[src/rtl/axil_pkg.sv]
// Shared response codes, FSM state encodings and the strobed byte-merge helper
// for the AXI4-Lite register-file slave.
package axil_pkg;

  localparam logic [1:0] RESP_OKAY   = 2'b00;
  localparam logic [1:0] RESP_SLVERR = 2'b10;

  typedef enum logic {
    WR_IDLE = 1'b0,
    WR_RESP = 1'b1
  } wr_state_e;

  typedef enum logic {
    RD_IDLE = 1'b0,
    RD_DATA = 1'b1
  } rd_state_e;

  function automatic logic [31:0] wr_bytes(input logic [31:0] old,
                                           input logic [31:0] data,
                                           input logic [3:0]  strb);
    logic [31:0] merged;
    merged = old;
    for (int i = 0; i < 4; i++) begin
      if (strb[i]) merged[8*i +: 8] = data[8*i +: 8];
    end
    return merged;
  endfunction

endpackage

[src/rtl/axil_regfile.sv]
// DEPTH x 32 storage: one byte-strobed write port, one registered read port (1 cycle),
// synchronous clear; a read and write to the same word on one edge returns the old word.
module axil_regfile
  import axil_pkg::*;
#(
  parameter int DEPTH = 32,
  parameter int IDX_W = (DEPTH > 1) ? $clog2(DEPTH) : 1
) (
  input  logic             clk_i,
  input  logic             rst_ni,
  input  logic             we_i,
  input  logic [IDX_W-1:0] waddr_i,
  input  logic [31:0]      wdata_i,
  input  logic [3:0]       wstrb_i,
  input  logic             re_i,
  input  logic [IDX_W-1:0] raddr_i,
  output logic [31:0]      rdata_o
);

  logic [31:0] mem_q [DEPTH];
  logic [31:0] rdata_q;

  always_ff @(posedge clk_i) begin
    if (!rst_ni) begin
      for (int i = 0; i < DEPTH; i++) mem_q[i] <= '0;
      rdata_q <= '0;
    end else begin
      if (we_i) mem_q[waddr_i] <= wr_bytes(mem_q[waddr_i], wdata_i, wstrb_i);
      if (re_i) rdata_q <= mem_q[raddr_i];
    end
  end

  assign rdata_o = rdata_q;

endmodule

[src/rtl/axil_slave_regfile.sv]
// AXI4-Lite slave over a strobed register file; B and R valid one cycle after the last handshake.
// Readies decode from registered state only; each channel holds its response until ready.
module axil_slave_regfile
  import axil_pkg::*;
#(
  parameter int ADDR_W = 32,
  parameter int DATA_W = 32,
  parameter int DEPTH  = 32,
  parameter int STRB_W = DATA_W / 8
) (
  input  logic              s_axi_aclk,
  input  logic              s_axi_aresetn,
  input  logic [ADDR_W-1:0] s_axi_awaddr,
  input  logic [2:0]        s_axi_awprot,
  input  logic              s_axi_awvalid,
  output logic              s_axi_awready,
  input  logic [DATA_W-1:0] s_axi_wdata,
  input  logic [STRB_W-1:0] s_axi_wstrb,
  input  logic              s_axi_wvalid,
  output logic              s_axi_wready,
  output logic [1:0]        s_axi_bresp,
  output logic              s_axi_bvalid,
  input  logic              s_axi_bready,
  input  logic [ADDR_W-1:0] s_axi_araddr,
  input  logic [2:0]        s_axi_arprot,
  input  logic              s_axi_arvalid,
  output logic              s_axi_arready,
  output logic [DATA_W-1:0] s_axi_rdata,
  output logic [1:0]        s_axi_rresp,
  output logic              s_axi_rvalid,
  input  logic              s_axi_rready
);

  localparam int IDX_W = (DEPTH > 1) ? $clog2(DEPTH) : 1;

  wr_state_e         wr_state_q;
  logic              aw_held_q, w_held_q;
  logic [ADDR_W-1:0] awaddr_q;
  logic [DATA_W-1:0] wdata_q;
  logic [STRB_W-1:0] wstrb_q;
  logic              bvalid_q;
  logic [1:0]        bresp_q;
  rd_state_e         rd_state_q;
  logic              rvalid_q;
  logic [1:0]        rresp_q;
  logic [DATA_W-1:0] rf_rdata;

  logic              wr_idle, aw_hs, w_hs, commit_d, wr_ok_d, rf_we;
  logic [ADDR_W-1:0] wr_addr_d;
  logic [DATA_W-1:0] wr_data_d;
  logic [STRB_W-1:0] wr_strb_d;
  logic [ADDR_W-3:0] wr_idx_d, rd_idx_d;
  logic              ar_hs, rd_ok_d;

  assign wr_idle       = (wr_state_q == WR_IDLE);
  assign s_axi_awready = s_axi_aresetn && wr_idle && !aw_held_q;
  assign s_axi_wready  = s_axi_aresetn && wr_idle && !w_held_q;
  assign s_axi_arready = s_axi_aresetn && (rd_state_q == RD_IDLE);

  assign aw_hs = s_axi_awvalid && s_axi_awready;
  assign w_hs  = s_axi_wvalid && s_axi_wready;
  assign ar_hs = s_axi_arvalid && s_axi_arready;

  // A handshake on the commit edge counts as held, so take the live bus value then.
  assign wr_addr_d = aw_hs ? s_axi_awaddr : awaddr_q;
  assign wr_data_d = w_hs ? s_axi_wdata : wdata_q;
  assign wr_strb_d = w_hs ? s_axi_wstrb : wstrb_q;
  assign wr_idx_d  = wr_addr_d[ADDR_W-1:2];
  assign wr_ok_d   = wr_idx_d < (ADDR_W-2)'(DEPTH);
  assign commit_d  = wr_idle && (aw_held_q || aw_hs) && (w_held_q || w_hs);
  assign rf_we     = commit_d && wr_ok_d;

  assign rd_idx_d = s_axi_araddr[ADDR_W-1:2];
  assign rd_ok_d  = rd_idx_d < (ADDR_W-2)'(DEPTH);

  axil_regfile #(.DEPTH(DEPTH), .IDX_W(IDX_W)) u_regfile (
    .clk_i   (s_axi_aclk),
    .rst_ni  (s_axi_aresetn),
    .we_i    (rf_we),
    .waddr_i (wr_idx_d[IDX_W-1:0]),
    .wdata_i (wr_data_d),
    .wstrb_i (wr_strb_d),
    .re_i    (ar_hs && rd_ok_d),
    .raddr_i (rd_idx_d[IDX_W-1:0]),
    .rdata_o (rf_rdata)
  );

  always_ff @(posedge s_axi_aclk) begin
    if (!s_axi_aresetn) begin
      wr_state_q <= WR_IDLE;
      aw_held_q  <= 1'b0;
      w_held_q   <= 1'b0;
      awaddr_q   <= '0;
      wdata_q    <= '0;
      wstrb_q    <= '0;
      bvalid_q   <= 1'b0;
      bresp_q    <= RESP_OKAY;
    end else begin
      case (wr_state_q)
        WR_IDLE: begin
          if (aw_hs) begin
            awaddr_q  <= s_axi_awaddr;
            aw_held_q <= 1'b1;
          end
          if (w_hs) begin
            wdata_q  <= s_axi_wdata;
            wstrb_q  <= s_axi_wstrb;
            w_held_q <= 1'b1;
          end
          if (commit_d) begin
            aw_held_q  <= 1'b0;
            w_held_q   <= 1'b0;
            bvalid_q   <= 1'b1;
            bresp_q    <= wr_ok_d ? RESP_OKAY : RESP_SLVERR;
            wr_state_q <= WR_RESP;
          end
        end
        WR_RESP: begin
          if (s_axi_bready) begin
            bvalid_q   <= 1'b0;
            wr_state_q <= WR_IDLE;
          end
        end
        default: wr_state_q <= WR_IDLE;
      endcase
    end
  end

  always_ff @(posedge s_axi_aclk) begin
    if (!s_axi_aresetn) begin
      rd_state_q <= RD_IDLE;
      rvalid_q   <= 1'b0;
      rresp_q    <= RESP_OKAY;
    end else begin
      case (rd_state_q)
        RD_IDLE: begin
          if (ar_hs) begin
            rvalid_q   <= 1'b1;
            rresp_q    <= rd_ok_d ? RESP_OKAY : RESP_SLVERR;
            rd_state_q <= RD_DATA;
          end
        end
        RD_DATA: begin
          if (s_axi_rready) begin
            rvalid_q   <= 1'b0;
            rd_state_q <= RD_IDLE;
          end
        end
        default: rd_state_q <= RD_IDLE;
      endcase
    end
  end

  // Error reads never load the regfile read register, so mask it to return zero.
  assign s_axi_rdata  = (rresp_q == RESP_OKAY) ? rf_rdata : '0;
  assign s_axi_rresp  = rresp_q;
  assign s_axi_rvalid = rvalid_q;
  assign s_axi_bresp  = bresp_q;
  assign s_axi_bvalid = bvalid_q;

  logic unused_ok;
  assign unused_ok = ^{s_axi_awprot, s_axi_arprot, wr_addr_d[1:0], s_axi_araddr[1:0]};

endmodule

[config.mk]
export PLATFORM = ihp-sg13g2
export DESIGN_NAME = axil_slave_regfile
export DESIGN_NICKNAME = d
export VERILOG_FILES = /design/src/rtl/axil_pkg.sv /design/src/rtl/axil_regfile.sv /design/src/rtl/axil_slave_regfile.sv
export SDC_FILE = /design/constraint.sdc
export NUM_CORES = 2
export LEC_CHECK = 0
export ABC_CLOCK_PERIOD_IN_PS = 2300
export BUFFER_PORTS_ARGS = -buffer_cell sg13g2_buf_4
export CAP_MARGIN = 20
export CORE_UTILIZATION = 25
export DETAILED_ROUTE_END_ITERATION = 7
export GPL_ROUTABILITY_DRIVEN = 0
export HOLD_SLACK_MARGIN = 0.1
export PLACE_DENSITY_LB_ADDON = 0.08
export SYNTH_ARGS = -nofsm -noshare
export SYNTH_HDL_FRONTEND = slang
export SYNTH_SLANG_ARGS = --single-unit
[constraint.sdc]
create_clock -name s_axi_aclk -period 2.3 [get_ports s_axi_aclk]
set_clock_uncertainty 0.1 [all_clocks]
set_input_delay 0.115 -clock s_axi_aclk [delete_from_list [all_inputs] [get_ports s_axi_aclk]]
set_output_delay 0.115 -clock s_axi_aclk [all_outputs]
set_load 0.005 [all_outputs]
==> results.py <==
metrics = {
    "pwr": {
        "peakVddDrop_mv": 10.4,
        "p_per_area_nw_per_um2": 367,
        "leakage_uw": 20.3,
    },
    "worst_setup_path": {
        "critPathBufInv": 8,
        "cp_top_family": "buffers and inverters",
        "cp_cell_sequence": "dlygate4sd3_1, buf_4, nor4_1, dlygate4sd3_1, nand3_1, dlygate4sd3_1, nor4_2, buf_8, buf_2, dlygate4sd3_1, buf_2, mux2_1",
        "path_common_cell": "dlygate4sd3_1",
        "cp_max_fo": 6,
        "critPathLaunchType": "input port",
        "cp.arrival_ns": 2.56,
        "endpoint_kind": "flop",
        "cp.required_ns": 2.53,
        "critPathMaxStageDelay_ns": 0.41,
        "crit_type": "input port to flop",
        "cpMaxStageDelayCell": "dlygate4sd3_1",
    },
    "floorplan": {
        "nWellTaps": 0,
        "die_h_um": 707,
        "die_area_um2": 499000,
        "start_util_pct": 25.1,
        "num_rows": 177,
        "core_area_um2": 449000,
        "io_pins": 154,
        "die-width_um": 707,
    },
    "sta": {
        "setup_ws_ns": -0.0322,
        "finalSetupViolations": 6,
        "fanout_violations": 1,
        "fmax_mhz": 429,
        "slew_viol_final": 0,
        "fin_crit_sh_pct": 101,
        "holdWs_ns": 0.199,
        "max_slew_margin_pct": 79.6,
        "hold_viol_final": 0,
        "post-route-min-period_ns": 2.33,
        "worst_slew_pin_slew_ns": 0.512,
        "setup_tns_ns": -0.166,
    },
    "finish": {
        "n_fill_cell": 29700,
        "multiInputGateArea_um2": 46900,
        "syn_to_final_growth_pct": 20.8,
        "antenna-diode-count": 0,
        "fin_nets": 8382,
        "layoutNonFillerInstCount": 8283,
        "utilization_pct": 30.3,
        "drive_above_1_share_pct": 10.3,
        "seqCellArea_um2": 55400,
        "design_area_um2": 136000,
    },
    "clocking": {
        "clk_latency_ns": 0.45,
        "clock-sinks": 1130,
        "cts-root-buf": "buf_16",
        "cts_buffer_depth": 4,
        "cts_tree": "done",
        "cts.clk_slew.worst_paths_ns": 0.03,
        "htreeDepth": 5,
        "cts_made_buffers": 191,
    },
    "logic_synthesis": {
        "synthesis.area_um2": 113000,
        "yosys.area.top_type": "dfrbpq_1",
        "netlist_instances": 6322,
        "synth-seq-cells": 1130,
        "synth_warnings": 1,
        "synth.area.top_cells": "dfrbpq_1 49%, o21ai_1 18%, mux4_1 8.7%",
        "ys_seq_area_share_pct": 49.1,
        "syn_area_per_cell_um2": 17.8,
        "synth_most_common_cell": "o21ai_1",
        "synth_ff_type": "dfrbpq_1",
        "yosys.area.top_type_share_pct": 49.1,
        "synth_common_cells": "2210 x o21ai_1, 1130 x dfrbpq_1, 1061 x and2_1",
        "synth_cell_types": 34,
    },
    "hold_path": {
        "holdCritPathClass": "flop to flop",
    },
    "drt": {
        "initialDrtViolationCount": 2427,
        "drc": 0,
        "via_per_inst": 6.17,
        "wl_metal3_um": 156000,
        "routedLengthmetal2_um": 174000,
        "wl_um": 337000,
        "wl_metal4_um": 6650,
        "routed-via-count": 51100,
        "routedWlPerCell_um": 40.7,
        "dr.pass1.iters": 5,
        "postRouteAntennaNets": 0,
    },
    "global_routing": {
        "grt_pass1_vias": 53500,
        "grt_max_degree": 17,
        "grt_use_metal2_pct": 19.8,
        "grt_busiest_layer": "Metal2",
        "antenna_found_initial": 8,
        "grt.overflow.total": 0,
        "metal4_usage_pct": 0.138,
        "grt_pass1_wl_um": 471000,
        "grt_usage_pct": 8.48,
        "use_metal3_pct": 14.4,
    },
    "run_status": {
        "violations": "fanout limit, setup timing",
        "outcome": "complete, but fails checks",
    },
    "placed_design": {
        "dp_hpwl_um": 253000,
        "io_buffers": 141,
        "dpl-instance-area_um2": 124000,
        "dp.cells": 7895,
    },
    "flow_run": {
        "drv_cap": 0,
    },
}
## worst reg2reg max path: stages, from the launching register on
cell      delay (ns)
dfrbpq_1        0.19
nand2b_2        0.16
buf_1           0.14
nor4_2          0.14
a22oi_1         0.10
buf_2           0.16
nor4_2          0.19
buf_8           0.15
buf_2           0.20
nand3_1         0.11
buf_1           0.23
o21ai_1         0.14
## worst paths after layout
path                            depth (start not counted)  slack, ns                endpoint             startpoint
worst max-delay path                                   12      -0.03   u_regfile.rdata_o[21]       s_axi_araddr[12]
worst max register to register                         11       0.15  u_regfile.mem_q[5][19]             wr_state_q
worst min register to register                          2       0.20   u_regfile.rdata_o[19]  u_regfile.rdata_o[19]
worst min-delay path                                    2       0.20   u_regfile.rdata_o[19]  u_regfile.rdata_o[19]
## sequential cells by signal, summed over array words and instances, names as in the netlist
| signal | cells |
|---|---|
| rd_state_q | 1 |
| wstrb_q | 4 |
| s_axi_bvalid | 1 |
| aw_held_q | 1 |
| w_held_q | 1 |
| s_axi_rvalid | 1 |
| wr_state_q | 1 |
| u_regfile.mem_q | 1024 |
| awaddr_q | 30 |
| wdata_q | 32 |
| s_axi_bresp | 1 |
| u_regfile.rdata_o | 32 |
| s_axi_rresp | 1 |
## routing by layer
metal	vias up	share of wire, %
Metal1	25900	-
Metal2	24300	52
Metal3	810	46
Metal4	6	2.0
Metal5	-	0.0065
## kinds of logic (layout without fill, tap and decap cells)
kind of cell           Yosys count  after routing  synth area share, %
AND/OR/NAND/NOR               1709           1709                 13.7
flip-flops                    1130           1130                 49.1
buffers and inverters          877           1708                 9.34
AO/OA/AOI/OAI                 2315           2315                 18.7
other                            2           1132               0.0129
multiplexers                   289            289                 9.20
## placed cells by master, fill, tap and decap left out, drive strengths merged, types with 71 or more instances in the layout
master       instances
dfrbpq            1130
a21oi               78
nor2                71
nand3               80
dlygate4sd3        170
nand2              181
nor2b               75
and2              1061
or2                115
o21ai             2210
buf               1528
tiehi             1130
mux4               257
## power by group
part / switching [µW] / internal (µW)
Clock: 6870 / 13000
Combinational: 2000 / 1320
Sequential: 27.5 / 26700
Total: 8890 / 41100
## cell type report
cell class                      instances  area share [%]
Sequential cell                      1130            40.6
Clock inverter                          1         0.00400
Tie cell                             1132            6.03
Multi-Input combinational cell       4313            34.5
Inverter                                7          0.0280
Timing Repair Buffer                 1494            12.0
Clock buffer                          206            6.86
## per-stage QoR
step | total power (µW) | setup WS [ns]
CTS | 50300 | 0.000652
floorplan | 28800 | 0.535
global route | 51400 | -0.00149
global placement | 30100 | -0.00526
detailed placement | 30100 | -0.0154
finish | 50000 | -0.0322
## what timing repair did
item,in CTS,in global routing
pin swaps,0,7
endpoints found under the setup margin,3,656
hold endpoints to repair,1108,0
setup buffers,0,9
hold buffers,173,0
gates resized for setup,1,36
No activity file was read; power rests on OpenSTA's default activity.
